===== src/rtl/tl_ul_arb2_if.sv =====
// Single-beat TL-UL A/D channel bundle. SW sets the source ID width, so the
// tagged downstream side can be one bit wider than the upstream ports.
interface tl_ul_arb2_if #(parameter int SW = 2);
  logic          a_valid;
  logic          a_ready;
  logic [2:0]    a_opcode;
  logic [2:0]    a_param;
  logic [1:0]    a_size;
  logic [SW-1:0] a_source;
  logic [31:0]   a_address;
  logic [3:0]    a_mask;
  logic [31:0]   a_data;
  logic          d_valid;
  logic          d_ready;
  logic [2:0]    d_opcode;
  logic [1:0]    d_size;
  logic [SW-1:0] d_source;
  logic [31:0]   d_data;
  logic          d_error;

  modport master (
    output a_valid, a_opcode, a_param, a_size, a_source, a_address, a_mask, a_data,
    input  a_ready,
    input  d_valid, d_opcode, d_size, d_source, d_data, d_error,
    output d_ready
  );

  modport slave (
    input  a_valid, a_opcode, a_param, a_size, a_source, a_address, a_mask, a_data,
    output a_ready,
    output d_valid, d_opcode, d_size, d_source, d_data, d_error,
    input  d_ready
  );
endinterface


===== src/rtl/tl_ul_arb2.sv =====
// Two-master TL-UL arbiter: round-robin A grant with stall lock, source tagging,
// D routing by tag bit and a per-master outstanding-request throttle.
module tl_ul_arb2_thr #(
  parameter int MAX_OUT = 4,
  parameter int CW      = 3
) (
  input  logic clock,
  input  logic reset,
  input  logic a_valid,
  input  logic inc,
  input  logic dec,
  output logic elig,
  output logic unexp
);
  logic [CW-1:0] cnt;

  assign elig  = a_valid && (cnt < CW'(MAX_OUT));
  assign unexp = dec && (cnt == '0);

  always_ff @(posedge clock or posedge reset) begin
    if (reset)                          cnt <= '0;
    else if (inc && !dec)               cnt <= cnt + 1'b1;
    else if (dec && !inc && cnt != '0)  cnt <= cnt - 1'b1;
  end
endmodule

module tl_ul_arb2 #(
  parameter int SRC_W   = 2,
  parameter int MAX_OUT = 4
) (
  input  logic          clock,
  input  logic          reset,
  tl_ul_arb2_if.slave   m0,
  tl_ul_arb2_if.slave   m1,
  tl_ul_arb2_if.master  s,
  output logic          err_unexp_d
);
  localparam int NUM_M = 2;
  localparam int CW    = $clog2(MAX_OUT + 1);

  typedef struct packed {
    logic [2:0]       opcode;
    logic [2:0]       param;
    logic [1:0]       size;
    logic [SRC_W-1:0] source;
    logic [31:0]      address;
    logic [3:0]       mask;
    logic [31:0]      data;
  } a_req_t;

  a_req_t [NUM_M-1:0] req;
  logic   [NUM_M-1:0] a_valid, elig, inc, dec, unexp;
  logic               prio, lock, lock_sel, sel, a_fire, d_fire, r;

  assign req[0]  = {m0.a_opcode, m0.a_param, m0.a_size, m0.a_source,
                    m0.a_address, m0.a_mask, m0.a_data};
  assign req[1]  = {m1.a_opcode, m1.a_param, m1.a_size, m1.a_source,
                    m1.a_address, m1.a_mask, m1.a_data};
  assign a_valid = {m1.a_valid, m0.a_valid};

  // A stalled grant stays with its master until it fires, regardless of prio.
  always_comb begin
    sel = prio;
    if (lock)              sel = lock_sel;
    else if (&elig)        sel = prio;
    else                   sel = elig[1];
  end

  assign s.a_valid   = elig[sel];
  assign a_fire      = s.a_valid & s.a_ready;
  assign s.a_opcode  = req[sel].opcode;
  assign s.a_param   = req[sel].param;
  assign s.a_size    = req[sel].size;
  assign s.a_source  = {sel, req[sel].source};
  assign s.a_address = req[sel].address;
  assign s.a_mask    = req[sel].mask;
  assign s.a_data    = req[sel].data;
  assign m0.a_ready  = s.a_ready & elig[0] & ~sel;
  assign m1.a_ready  = s.a_ready & elig[1] &  sel;

  // D side: the tag bit picks the master, payload is broadcast.
  assign r          = s.d_source[SRC_W];
  assign m0.d_valid = s.d_valid & ~r;
  assign m1.d_valid = s.d_valid &  r;
  assign s.d_ready  = r ? m1.d_ready : m0.d_ready;
  assign d_fire     = s.d_valid & s.d_ready;

  assign m0.d_opcode = s.d_opcode;
  assign m0.d_size   = s.d_size;
  assign m0.d_source = s.d_source[SRC_W-1:0];
  assign m0.d_data   = s.d_data;
  assign m0.d_error  = s.d_error;
  assign m1.d_opcode = s.d_opcode;
  assign m1.d_size   = s.d_size;
  assign m1.d_source = s.d_source[SRC_W-1:0];
  assign m1.d_data   = s.d_data;
  assign m1.d_error  = s.d_error;

  for (genvar g = 0; g < NUM_M; g++) begin : g_thr
    assign inc[g] = a_fire & (sel == 1'(g));
    assign dec[g] = d_fire & (r == 1'(g));
    tl_ul_arb2_thr #(.MAX_OUT(MAX_OUT), .CW(CW)) u_thr (
      .clock   (clock),
      .reset   (reset),
      .a_valid (a_valid[g]),
      .inc     (inc[g]),
      .dec     (dec[g]),
      .elig    (elig[g]),
      .unexp   (unexp[g])
    );
  end

  always_ff @(posedge clock or posedge reset) begin
    if (reset) begin
      prio        <= 1'b0;
      lock        <= 1'b0;
      lock_sel    <= 1'b0;
      err_unexp_d <= 1'b0;
    end else begin
      if (a_fire) prio <= ~sel;
      if (s.a_valid && !s.a_ready) begin
        lock     <= 1'b1;
        lock_sel <= sel;
      end else if (a_fire) begin
        lock     <= 1'b0;
      end
      if (|unexp) err_unexp_d <= 1'b1;
    end
  end
endmodule


===== src/flat_wrapper.sv =====
// flat-port wrapper written by rule: the top's interface ports become plain ports
module tl_ul_arb2_flat 
#(
  parameter int SRC_W   = 2,
  parameter int MAX_OUT = 4
)
  (clock, reset, err_unexp_d, m0_a_valid, m0_a_opcode, m0_a_param, m0_a_size, m0_a_source, m0_a_address, m0_a_mask, m0_a_data, m0_a_ready, m0_d_valid, m0_d_opcode, m0_d_size, m0_d_source, m0_d_data, m0_d_error, m0_d_ready, m1_a_valid, m1_a_opcode, m1_a_param, m1_a_size, m1_a_source, m1_a_address, m1_a_mask, m1_a_data, m1_a_ready, m1_d_valid, m1_d_opcode, m1_d_size, m1_d_source, m1_d_data, m1_d_error, m1_d_ready, s_a_valid, s_a_opcode, s_a_param, s_a_size, s_a_source, s_a_address, s_a_mask, s_a_data, s_a_ready, s_d_valid, s_d_opcode, s_d_size, s_d_source, s_d_data, s_d_error, s_d_ready);
  tl_ul_arb2_if #(.SW(SRC_W)) m0_i ();
  tl_ul_arb2_if #(.SW(SRC_W)) m1_i ();
  tl_ul_arb2_if #(.SW(SRC_W + 1)) s_i ();
  input  logic clock;
  input  logic reset;
  output logic err_unexp_d;
  input wire logic [$bits(m0_i.a_valid)-1:0] m0_a_valid;
  input wire logic [$bits(m0_i.a_opcode)-1:0] m0_a_opcode;
  input wire logic [$bits(m0_i.a_param)-1:0] m0_a_param;
  input wire logic [$bits(m0_i.a_size)-1:0] m0_a_size;
  input wire logic [$bits(m0_i.a_source)-1:0] m0_a_source;
  input wire logic [$bits(m0_i.a_address)-1:0] m0_a_address;
  input wire logic [$bits(m0_i.a_mask)-1:0] m0_a_mask;
  input wire logic [$bits(m0_i.a_data)-1:0] m0_a_data;
  output wire logic [$bits(m0_i.a_ready)-1:0] m0_a_ready;
  output wire logic [$bits(m0_i.d_valid)-1:0] m0_d_valid;
  output wire logic [$bits(m0_i.d_opcode)-1:0] m0_d_opcode;
  output wire logic [$bits(m0_i.d_size)-1:0] m0_d_size;
  output wire logic [$bits(m0_i.d_source)-1:0] m0_d_source;
  output wire logic [$bits(m0_i.d_data)-1:0] m0_d_data;
  output wire logic [$bits(m0_i.d_error)-1:0] m0_d_error;
  input wire logic [$bits(m0_i.d_ready)-1:0] m0_d_ready;
  input wire logic [$bits(m1_i.a_valid)-1:0] m1_a_valid;
  input wire logic [$bits(m1_i.a_opcode)-1:0] m1_a_opcode;
  input wire logic [$bits(m1_i.a_param)-1:0] m1_a_param;
  input wire logic [$bits(m1_i.a_size)-1:0] m1_a_size;
  input wire logic [$bits(m1_i.a_source)-1:0] m1_a_source;
  input wire logic [$bits(m1_i.a_address)-1:0] m1_a_address;
  input wire logic [$bits(m1_i.a_mask)-1:0] m1_a_mask;
  input wire logic [$bits(m1_i.a_data)-1:0] m1_a_data;
  output wire logic [$bits(m1_i.a_ready)-1:0] m1_a_ready;
  output wire logic [$bits(m1_i.d_valid)-1:0] m1_d_valid;
  output wire logic [$bits(m1_i.d_opcode)-1:0] m1_d_opcode;
  output wire logic [$bits(m1_i.d_size)-1:0] m1_d_size;
  output wire logic [$bits(m1_i.d_source)-1:0] m1_d_source;
  output wire logic [$bits(m1_i.d_data)-1:0] m1_d_data;
  output wire logic [$bits(m1_i.d_error)-1:0] m1_d_error;
  input wire logic [$bits(m1_i.d_ready)-1:0] m1_d_ready;
  output wire logic [$bits(s_i.a_valid)-1:0] s_a_valid;
  output wire logic [$bits(s_i.a_opcode)-1:0] s_a_opcode;
  output wire logic [$bits(s_i.a_param)-1:0] s_a_param;
  output wire logic [$bits(s_i.a_size)-1:0] s_a_size;
  output wire logic [$bits(s_i.a_source)-1:0] s_a_source;
  output wire logic [$bits(s_i.a_address)-1:0] s_a_address;
  output wire logic [$bits(s_i.a_mask)-1:0] s_a_mask;
  output wire logic [$bits(s_i.a_data)-1:0] s_a_data;
  input wire logic [$bits(s_i.a_ready)-1:0] s_a_ready;
  input wire logic [$bits(s_i.d_valid)-1:0] s_d_valid;
  input wire logic [$bits(s_i.d_opcode)-1:0] s_d_opcode;
  input wire logic [$bits(s_i.d_size)-1:0] s_d_size;
  input wire logic [$bits(s_i.d_source)-1:0] s_d_source;
  input wire logic [$bits(s_i.d_data)-1:0] s_d_data;
  input wire logic [$bits(s_i.d_error)-1:0] s_d_error;
  output wire logic [$bits(s_i.d_ready)-1:0] s_d_ready;
  assign m0_i.a_valid = m0_a_valid;
  assign m0_i.a_opcode = m0_a_opcode;
  assign m0_i.a_param = m0_a_param;
  assign m0_i.a_size = m0_a_size;
  assign m0_i.a_source = m0_a_source;
  assign m0_i.a_address = m0_a_address;
  assign m0_i.a_mask = m0_a_mask;
  assign m0_i.a_data = m0_a_data;
  assign m0_a_ready = m0_i.a_ready;
  assign m0_d_valid = m0_i.d_valid;
  assign m0_d_opcode = m0_i.d_opcode;
  assign m0_d_size = m0_i.d_size;
  assign m0_d_source = m0_i.d_source;
  assign m0_d_data = m0_i.d_data;
  assign m0_d_error = m0_i.d_error;
  assign m0_i.d_ready = m0_d_ready;
  assign m1_i.a_valid = m1_a_valid;
  assign m1_i.a_opcode = m1_a_opcode;
  assign m1_i.a_param = m1_a_param;
  assign m1_i.a_size = m1_a_size;
  assign m1_i.a_source = m1_a_source;
  assign m1_i.a_address = m1_a_address;
  assign m1_i.a_mask = m1_a_mask;
  assign m1_i.a_data = m1_a_data;
  assign m1_a_ready = m1_i.a_ready;
  assign m1_d_valid = m1_i.d_valid;
  assign m1_d_opcode = m1_i.d_opcode;
  assign m1_d_size = m1_i.d_size;
  assign m1_d_source = m1_i.d_source;
  assign m1_d_data = m1_i.d_data;
  assign m1_d_error = m1_i.d_error;
  assign m1_i.d_ready = m1_d_ready;
  assign s_a_valid = s_i.a_valid;
  assign s_a_opcode = s_i.a_opcode;
  assign s_a_param = s_i.a_param;
  assign s_a_size = s_i.a_size;
  assign s_a_source = s_i.a_source;
  assign s_a_address = s_i.a_address;
  assign s_a_mask = s_i.a_mask;
  assign s_a_data = s_i.a_data;
  assign s_i.a_ready = s_a_ready;
  assign s_i.d_valid = s_d_valid;
  assign s_i.d_opcode = s_d_opcode;
  assign s_i.d_size = s_d_size;
  assign s_i.d_source = s_d_source;
  assign s_i.d_data = s_d_data;
  assign s_i.d_error = s_d_error;
  assign s_d_ready = s_i.d_ready;
  tl_ul_arb2 #(.SRC_W(SRC_W), .MAX_OUT(MAX_OUT)) u_core (.clock(clock), .reset(reset), .m0(m0_i), .m1(m1_i), .s(s_i), .err_unexp_d(err_unexp_d));
endmodule

===== config.mk =====
export PLATFORM = ihp-sg13g2
export DESIGN_NAME = tl_ul_arb2_flat
export DESIGN_NICKNAME = d
export VERILOG_FILES = /design/src/rtl/tl_ul_arb2_if.sv /design/src/rtl/tl_ul_arb2.sv /design/src/flat_wrapper.sv
export SDC_FILE = /design/constraint.sdc
export NUM_CORES = 1
export LEC_CHECK = 0
export ABC_AREA = 0
export BUFFER_PORTS_ARGS = -buffer_cell sg13g2_buf_4
export CORE_MARGIN = 20
export CORE_UTILIZATION = 31
export CTS_CLUSTER_SIZE = 6
export DETAILED_ROUTE_END_ITERATION = 10
export GPL_ROUTABILITY_DRIVEN = 0
export PLACE_DENSITY = 0.83
export SYNTH_ARGS = -nofsm -noshare
export SYNTH_HDL_FRONTEND = slang
export SYNTH_SLANG_ARGS = --single-unit

===== constraint.sdc =====
create_clock -name clock -period 1.6 [get_ports clock]
set_input_delay 0.24 -clock clock [delete_from_list [all_inputs] [get_ports clock]]
set_output_delay 0.24 -clock clock [all_outputs]
set_load 0.02 [all_outputs]

==> results of run 1 <==
==> logic make-up (layout without fill, tap and decap cells) <==
group / count (synthesis) / after routing / share of synthesized area
flops: 10 / 10 / 0.143
buf+inv: 97 / 293 / 0.257
mux: 80 / 80 / 0.428
compound gates: 17 / 17 / 0.0523
simple gates: 44 / 44 / 0.116
xor+xnor: 1 / 1 / 0.00423
==> layout make-up <==
| class | instances | area [sq um] |
|---|---|---|
| fill | 575 | 4030 |
| timing repair buffer | 284 | 4020 |
| multi-input combinational | 142 | 2060 |
| sequential | 10 | 494 |
| clock buffer | 3 | 43.5 |
| inverter | 6 | 32.7 |
==> stage by stage <==
stage	cells	utilization	setup TNS, ns	hold slack, ns	setup slack, ns
floorplan	249	-	0	0.288	0.370
global placement	428	0.600	0	0.269	0.0724
detailed placement	428	0.600	0	0.272	0.0310
CTS	434	0.607	0	0.247	0.00413
global route	445	0.623	-0.102	0.250	-0.0184
finish	445	0.623	0	0.251	0.0861
==> layer usage <==
| layer | track usage | routed length, um | up-vias |
|---|---|---|---|
| Metal4 | 0.000437 | 57 | 0 |
| Metal5 | 0 | 0 | - |
| Metal3 | 0.183 | 8710 | 18 |
| Metal1 | - | - | 1178 |
| Metal2 | 0.237 | 8570 | 1077 |
==> Yosys cell counts <==
cell type,number
or3_1,2
nor2_1,7
buf_16,2
inv_1,6
nor3_1,8
a21o_1,4
a221oi_1,1
nand2_2,1
nor2_2,1
xnor2_1,1
buf_8,7
nand4_1,1
mux2_1,71
a22oi_1,3
or2_1,3
nand2b_2,1
and2_1,3
nor4_1,2
nor2b_1,2
dfrbpq_1,10
mux2_2,9
nand2b_1,2
nand3_1,5
a21oi_1,2
buf_1,82
o21ai_1,7
nand2_1,6
==> sequential cells by signal, summed over array words and instances, names as in the netlist <==
name	count
u_core.err_unexp_d	1
u_core.g_thr.u_thr.cnt	6
u_core.lock	1
u_core.lock_sel	1
u_core.prio	1
==> report_power, final <==
group | switching [mW] | internal [mW] | total (mW)
clock | 0.0515 | 0.0687 | 0.120
sequential | 0.0781 | 0.501 | 0.579
combinational | 1.44 | 2.04 | 3.49
==> critical path, cell delays in order, from the launching register on <==
cell	delay [ns]
dfrbpq_2	0.20
nand2b_2	0.11
o21ai_1	0.13
nand2_2	0.13
buf_8	0.11
buf_2	0.13
mux2_1	0.17
buf_4	0.11
==> final timing paths <==
check / end / slack [ns] / cells after the start
setup / recovery: s_a_address[0] / 0.09 / 7
hold / removal: u_core.lock_sel / 0.25 / 2
setup reg to reg: u_core.g_thr[1].u_thr.cnt[2] / 0.36 / 8
hold reg to reg: u_core.g_thr[0].u_thr.cnt[2] / 0.28 / 2
max in group asynchronous: u_core.err_unexp_d / 0.99 / 3
min in group asynchronous: u_core.g_thr[0].u_thr.cnt[2] / 0.39 / 2
==> what timing repair did <==
item                       4_1_cts  5_1_grt
setup buffers                    3       11
pin swaps                        2        2
cloned                           0        0
setup endpoints to repair       50       61
resized for setup                5       13
==> summary.txt, run 1 <==
Slew Viols, Final: 0
clk slew on worst S/H paths: 0.04 ns
H-tree depth: 1
maximum vdd drop: 8310 uV
Seq/Total Area, Yosys: 0.143
CP Launch Type: register
WP data arrival: 1.27 ns
leakage power: 328 nW
Hold WC Path Type: primary input to register
initial core utilization: 0.321
Num CTS Buffers: 3
period utilisation layout: 0.946
post-synthesis cell area: 3430 sq um
DRC violations left: 0
Tmin final: 1.51 ns
required time of the critical path: 1.36 ns
hold_buf cts: 0
Power Dens Cells: 630 nW/um^2
I/O pins: 371
total power: 4.19 mW
DIE WIDTH: 145 um
Slew @ Worst Pin: 0.276 ns
synth warn: 1
n_taps: 0
Setup Skew: 0.00168 ns
critical path startpoint: u_core.g_thr[0].u_thr.cnt[2]
Slew Limit Headroom: 0.890
aggregate routed wire length: 17300 um
crit path max fanout: 8
port bufs: 250
leading area contributor after synthesis: mux2_1
CTS tree: built
antenna-violating nets left: 0
commonest non-fill, non-tap cell in the layout: buf_4
clk sinks: 10
max_cap viols: 0
Worst Min Path Start: s_a_ready
area after detailed placement: 6410 sq um
status: finished, final reports clean
post-DR wirelength/cell: 39.0 um
Die ar.: 21100 sq um
clock latency on the worst-skew pair: 0.16 ns
layout cell share with drive strength beyond 1: 0.636
vias in the first global route: 2375
initial antenna violation count: 0
initial detailed-routing violation count: 99
first-pass GRT wire length: 23000 um
via/cell ratio: 5.11
unique cell type count in the Yosys netlist: 27
routed via count: 2273
Clock Path Buffers: 2
worst setup path class: register to output pin
core box area: 10700 sq um
die height: 145 um
largest net degree at the start of global routing: 9
Synth top area share: 0.375
crit path capture type: output pin
f_max: 661 MHz
post-synthesis register bit count: 10
Syn Inst Count: 249
GRT Overall Usage: 0.104
Final Cell Area: 6650 sq um
CTS root buffer: buf_4
Rows: 27
area grow syn2layout: 93.7%
mean post-synth cell area: 13.8 sq um
GR Overflow Total: 0
max-fanout violation count: 0
final setup fails: 0
Pre-antenna DRT Iters: 4
Final Hold Vio Count: 0
unrepaired setup endpoints after global routing: true
Synth area leaders: mux2_1 (38%), buf_1 (17%), dfrbpq_1 (14%)
commonest cells after routing, fill and taps aside: buf_4 (255), mux2_1 (71), buf_1 (19)
ant diodes: 0
worst reg2reg path startpoint: u_core.g_thr[0].u_thr.cnt[2]
Detailed Place HPWL: 16000 um
net count of the mapped netlist: 454
final net count: 652
Note: power is estimated with default switching activity, not from simulation.
==> run 2, diff against run 1 <==
--- a/config.mk
+++ b/config.mk
@@ -7,12 +7,14 @@
 export LEC_CHECK = 0
 export ABC_AREA = 0
 export BUFFER_PORTS_ARGS = -buffer_cell sg13g2_buf_4
-export CORE_MARGIN = 20
+export CORE_ASPECT_RATIO = 1.2
+export CORE_MARGIN = 35
 export CORE_UTILIZATION = 31
 export CTS_CLUSTER_SIZE = 6
 export DETAILED_ROUTE_END_ITERATION = 10
 export GPL_ROUTABILITY_DRIVEN = 0
 export PLACE_DENSITY = 0.83
+export REMOVE_ABC_BUFFERS = 1
 export SYNTH_ARGS = -nofsm -noshare
 export SYNTH_HDL_FRONTEND = slang
 export SYNTH_SLANG_ARGS = --single-unit
==> run 2 against run 1 <==
Register-to-register slack better by 0.08 ns. Clock power barely moved. Clock skew rose by 0.0014 ns. Combinational power is essentially flat. Total power shrank 0.52%. Sequential share of layout area rose by 0.15 points. Global-route usage up 0.38 points.
==> summary.txt, run 2 (synthesis gave the netlist of run 1 again) <==
commonest non-fill, non-tap cell in the layout: buf_4 (unchanged)
commonest cells after routing, fill and taps aside: buf_4 (260), mux2_1 (71), mux2_2 (9), dfrbpq_1 (9), nor3_1 (8) (was buf_4 (255), mux2_1 (71), buf_1 (19))
unrepaired setup endpoints after global routing: false (was true)
Clock Path Buffers: 2 (unchanged)
leakage power: 327 nW (was 328 nW)
layout cell share with drive strength beyond 1: 0.648 (was 0.636)
f_max: 660 MHz (was 661 MHz)
DIE WIDTH: 166 um (was 145 um)
DRC violations left: 0 (unchanged)
area grow syn2layout: 89.1% (was 93.7%)
clk slew on worst S/H paths: 0.04 ns (about the same)
CP Launch Type: register (unchanged)
Slew @ Worst Pin: 0.279 ns (was 0.276 ns)
CTS tree: built (unchanged)
Tmin final: 1.52 ns (was 1.51 ns)
worst setup path class: register to output pin (unchanged)
initial detailed-routing violation count: 135 (was 99)
via/cell ratio: 5.57 (was 5.11)
crit path capture type: output pin (unchanged)
first-pass GRT wire length: 32100 um (was 23000 um)
Fill cells: 551 (was 575)
core box area: 10500 sq um (was 10700 sq um)
Fin Setup TNS: 0 ns (unchanged)
Detailed Place HPWL: 24700 um (was 16000 um)
die height: 185 um (was 145 um)
Num CTS Buffers: 3 (unchanged)
hold_buf cts: 0 (unchanged)
WP data arrival: 1.28 ns (was 1.27 ns)
register area: 492 sq um (was 494 sq um)
routed via count: 2390 (was 2273)
Final Hold Vio Count: 0 (unchanged)
final net count: 636 (was 652)
n_taps: 0 (unchanged)
Metal3 wire length: 16200 um (was 8710 um)
max FFs per register: 6 (unchanged)
Slew Viols, Final: 0 (unchanged)
Power Dens Cells: 642 nW/um^2 (was 630 nW/um^2)
GR Overflow Total: 0 (unchanged)
maximum vdd drop: 7810 uV (was 8310 uV)
ant diodes: 0 (unchanged)
I/O pins: 371 (unchanged)
Die ar.: 30800 sq um (was 21100 sq um)
final setup fails: 0 (unchanged)
final hold slack: 0.262 ns (was 0.251 ns)
crit path max fanout: 7 (was 8)
initial antenna violation count: 0 (unchanged)
vias in the first global route: 2387 (was 2375)
period utilisation layout: 0.948 (was 0.946)
clk sinks: 10 (unchanged)
aggregate routed wire length: 25900 um (was 17300 um)
Hold WC Path Type: primary input to register (unchanged)
total power: 4.17 mW (was 4.19 mW)
max_cap viols: 0 (unchanged)
Rows: 29 (was 27)
Pre-antenna DRT Iters: 4 (unchanged)
CTS root buffer: buf_4 (unchanged)
Setup Skew: 0.00306 ns (was 0.00168 ns)
GRT Overall Usage: 0.108 (was 0.104)
clock latency on the worst-skew pair: 0.17 ns (was 0.16 ns)
multi-input combinational cell area: 2060 sq um (about the same)
initial core utilization: 0.326 (was 0.321)
H-tree depth: 1 (unchanged)
Metal4 WL post-DR: 118 um (was 57 um)
post-DR wirelength/cell: 60.4 um (was 39.0 um)
Core Util, Final: 0.617 (was 0.623)
Metal2 wire length: 8820 um (was 8570 um)
largest net degree at the start of global routing: 9 (unchanged)
max-fanout violation count: 0 (unchanged)
Slew Limit Headroom: 0.889 (was 0.890)
status: finished, final reports clean (unchanged)
required time of the critical path: 1.36 ns (about the same)
most flop-heavy register: u_core.g_thr.u_thr.cnt (unchanged)
port bufs: 250 (unchanged)
antenna-violating nets left: 0 (unchanged)
[run 2: worst max-delay path: stages, from the launching register on]
cell,delay (ns)
dfrbpq_2,0.21
nand2b_2,0.13
o21ai_1,0.16
nand2_2,0.12
buf_8,0.11
buf_2,0.11
mux2_1,0.15
buf_4,0.12
[run 2: layer usage]
layer,vias to the layer above,global-route usage,share of wire
Metal1,1147,-,-
Metal2,1143,0.163,0.34
Metal3,60,0.242,0.62
Metal4,40,0,0.0046
Metal5,-,0.0118,0.031
[run 2: final cells by class]
class,instances,share of cell area
clock buffer,3,0.00671
inverter,6,0.00503
multi-input combinational,142,0.317
sequential,10,0.0758
timing repair buffer,268,0.595
[run 2: repair_timing]
action                     4_1_cts  5_1_grt
gates cloned                     0        0
pin swaps                        1        2
setup buffers                    0        1
gates resized for setup          3        8
setup endpoints to repair        5       57
[run 2: worst paths after layout]
check / startpoint / endpoint / slack (ns) / cells past startpoint
setup / recovery: u_core.g_thr[0].u_thr.cnt[2] / s_a_param[1] / 0.08 / 7
hold / removal: s_a_ready / u_core.lock_sel / 0.26 / 2
setup reg to reg: u_core.g_thr[0].u_thr.cnt[2] / u_core.g_thr[1].u_thr.cnt[2] / 0.44 / 7
hold reg to reg: u_core.g_thr[0].u_thr.cnt[0] / u_core.g_thr[0].u_thr.cnt[2] / 0.30 / 2
max in group asynchronous: reset / u_core.g_thr[1].u_thr.cnt[1] / 0.99 / 3
min in group asynchronous: reset / u_core.g_thr[0].u_thr.cnt[2] / 0.41 / 2
[run 2: report_power, final]
group	switching (mW)	internal, mW	total [mW]
combinational	1.52	1.94	3.46
sequential	0.0884	0.499	0.587
clock	0.0515	0.0687	0.120
total	1.66	2.51	4.17
[run 2: through the flow]
step	setup slack, ns	area (sq um)	cells
floorplan	-0.450	2580	158
global placement	0.176	6390	425
detailed placement	0.167	6390	425
CTS	0.0324	6450	428
global route	0.00368	6490	429
finish	0.0838	6490	429
==> run 3, diff against run 2 <==
--- a/config.mk
+++ b/config.mk
@@ -7,13 +7,13 @@
 export LEC_CHECK = 0
 export ABC_AREA = 0
 export BUFFER_PORTS_ARGS = -buffer_cell sg13g2_buf_4
-export CORE_ASPECT_RATIO = 1.2
 export CORE_MARGIN = 35
 export CORE_UTILIZATION = 31
 export CTS_CLUSTER_SIZE = 6
 export DETAILED_ROUTE_END_ITERATION = 10
 export GPL_ROUTABILITY_DRIVEN = 0
 export PLACE_DENSITY = 0.83
+export RECOVER_POWER = 100
 export REMOVE_ABC_BUFFERS = 1
 export SYNTH_ARGS = -nofsm -noshare
 export SYNTH_HDL_FRONTEND = slang
==> run 3 against run 2 <==
Clock power is 6% higher. Clock skew about the same. Combinational power decreased by 2%. Critical path type unchanged. Count of clock-buffer cells in the layout did not move. First-iteration DRC count down 5.2%. Utilization decreased by 1.4 points.
==> summary.txt, run 3 (synthesis gave the netlist of run 1 again) <==
leakage power: 339 nW (was 327 nW)
Worst Min Path Start: s_a_ready (unchanged)
n_taps: 0 (unchanged)
final net count: 639 (was 636)
initial detailed-routing violation count: 128 (was 135)
worst setup path class: register to output pin (unchanged)
WP data arrival: 1.30 ns (was 1.28 ns)
Placed Instances: 426 (was 425)
Fill cells: 583 (was 551)
vias in the first global route: 2434 (was 2387)
clk slew on worst S/H paths: 0.04 ns (about the same)
Worst Hold End: u_core.lock_sel (unchanged)
status: finished, final reports clean (unchanged)
port bufs: 250 (unchanged)
Power Dens Cells: 632 nW/um^2 (was 642 nW/um^2)
Hold WC Path Type: primary input to register (unchanged)
clock latency on the worst-skew pair: 0.17 ns (about the same)
largest net degree at the start of global routing: 9 (unchanged)
switching power total: 1.63 mW (was 1.66 mW)
Comb power frac: 0.828 (was 0.830)
first-pass GRT wire length: 29400 um (was 32100 um)
initial antenna violation count: 0 (unchanged)
Rows: 27 (was 29)
Pre-antenna DRT Iters: 4 (unchanged)
sw frac: 0.400 (was 0.398)
I/O pins: 371 (unchanged)
commonest non-fill, non-tap cell in the layout: buf_4 (unchanged)
sequential share of power: 0.141 (about the same)
worst r2r dst: u_core.g_thr[0].u_thr.cnt[1] (was u_core.g_thr[1].u_thr.cnt[2])
worst reg2reg path startpoint: u_core.g_thr[0].u_thr.cnt[2] (unchanged)
fin cells: 432 (was 429)
Slew @ Worst Pin: 0.306 ns (was 0.279 ns)
area grow syn2layout: 88.3% (was 89.1%)
Setup WS post-layout: 0.0577 ns (was 0.0838 ns)
crit path capture type: output pin (unchanged)
DRC violations left: 0 (unchanged)
maximum vdd drop: 6840 uV (was 7810 uV)
R2R setup slack: 0.39 ns (was 0.44 ns)
initial core utilization: 0.320 (was 0.326)
Setup Skew: 0.00293 ns (was 0.00306 ns)
final setup fails: 0 (unchanged)
GRT Overall Usage: 0.0963 (was 0.108)
critical path startpoint: u_core.g_thr[1].u_thr.cnt[2] (was u_core.g_thr[0].u_thr.cnt[2])
Final Hold Vio Count: 0 (unchanged)
Slew Viols, Final: 0 (unchanged)
layout cell share with drive strength beyond 1: 0.637 (was 0.648)
CP Launch Type: register (unchanged)
clk sinks: 10 (unchanged)
Cell Int Power: 2.45 mW (was 2.51 mW)
crit path max fanout: 8 (was 7)
Fin Setup TNS: 0 ns (unchanged)
DIE WIDTH: 175 um (was 166 um)
required time of the critical path: 1.36 ns (about the same)
die height: 175 um (was 185 um)
max_cap viols: 0 (unchanged)
CTS root buffer: buf_4 (unchanged)
Num CTS Buffers: 3 (unchanged)
Post-Place Worst Slack: 0.0863 ns (was 0.167 ns)
via/cell ratio: 5.73 (was 5.57)
routed via count: 2474 (was 2390)
most flop-heavy register: u_core.g_thr.u_thr.cnt (unchanged)
ant diodes: 0 (unchanged)
GR Overflow Total: 0 (unchanged)
Die ar.: 30700 sq um (was 30800 sq um)
aggregate routed wire length: 23900 um (was 25900 um)
Core Util, Final: 0.603 (was 0.617)
post-DR wirelength/cell: 55.4 um (was 60.4 um)
Detailed Place HPWL: 22400 um (was 24700 um)
Clock Path Buffers: 2 (unchanged)
Hold Crit Depth: 2 (unchanged)
Slew Limit Headroom: 0.878 (was 0.889)
f_max: 648 MHz (was 660 MHz)
antenna-violating nets left: 0 (unchanged)
Tmin final: 1.54 ns (was 1.52 ns)
period utilisation layout: 0.964 (was 0.948)
commonest cells after routing, fill and taps aside: buf_4 (253), mux2_1 (71), buf_1 (12) (was buf_4 (260), mux2_1 (71), mux2_2 (9), dfrbpq_1 (9), nor3_1 (8))
unrepaired setup endpoints after global routing: true (was false)
CTS tree: built (unchanged)
H-tree depth: 1 (unchanged)
core box area: 10700 sq um (was 10500 sq um)
R2R depth: 6 (was 7)
power share of the clock group: 0.031 (was 0.029)
max FFs per register: 6 (unchanged)
max-fanout violation count: 0 (unchanged)
-- run 3: cell types whose count changed in the layout (fill, tap and decap cells not counted), sizes merged --
| cell | previous run | this run |
|---|---|---|
| buf | 271 | 273 |
| dlygate4sd2 | 0 | 1 |
-- run 3: per-layer routing --
metal	track usage	routed length (um)	vias up
Metal3	0.198	13400	86
Metal5	0.0122	797	-
Metal4	0	193	53
Metal1	-	-	1155
Metal2	0.169	9500	1180
-- run 3: layout make-up --
class / instances / area (sq um) / area share
Sequential cell: 10 / 492 / 0.0761
Clock buffer: 3 / 43.5 / 0.00674
Inverter: 6 / 32.7 / 0.00505
Timing Repair Buffer: 271 / 3830 / 0.593
Multi-Input combinational cell: 142 / 2060 / 0.319
-- run 3: per-stage QoR --
| stage | hold slack [ns] | area (sq um) | power (mW) |
|---|---|---|---|
| after floorplan | 0.288 | 2580 | 2.44 |
| after global placement | 0.268 | 6380 | 3.87 |
| after detailed placement | 0.285 | 6380 | 3.91 |
| after CTS | 0.240 | 6440 | 4.06 |
| after global routing | 0.249 | 6460 | 4.26 |
| final | 0.240 | 6460 | 4.08 |
-- run 3: worst max-delay path, stage by stage, from the launching register on --
cell and delay [ns]:
dfrbpq_2 0.20, nand2b_2 0.11, nor2_2 0.09, o21ai_1 0.09, nand2_2 0.10, buf_8 0.11, buf_2 0.14, mux2_2 0.20
buf_4 0.09
-- run 3: worst max path at each step --
stage,depth (start not counted),slack (ns),to
3_5_place_dp,8,0.09,s_a_data[18]
4_1_cts,7,0.006,s_a_data[18]
6_report,8,0.06,s_a_size[1]
2_1_floorplan,4,-0.45,s_a_address[26]
3_3_place_gp,8,0.12,s_a_data[18]
5_1_grt,8,-0.03,s_a_address[21]
-- run 3: power by group through the flow --
| stage | Combinational, mW | Clock, mW | Sequential [mW] |
|---|---|---|---|
| after global placement | 3.30 | 0 | 0.572 |
| after detailed placement | 3.33 | 0 | 0.579 |
| after global routing | 3.54 | 0.134 | 0.587 |
| final | 3.38 | 0.127 | 0.578 |
| after floorplan | 1.87 | 0 | 0.575 |
| after CTS | 3.35 | 0.127 | 0.574 |
-- run 3: what timing repair did --
item / 4_1_cts / 5_1_grt
pin swaps: 1 / 2
setup buffers: 2 / 3
setup endpoints to repair: 21 / 65
gates resized for setup: 0 / 9
hold buffers: 0 / 0
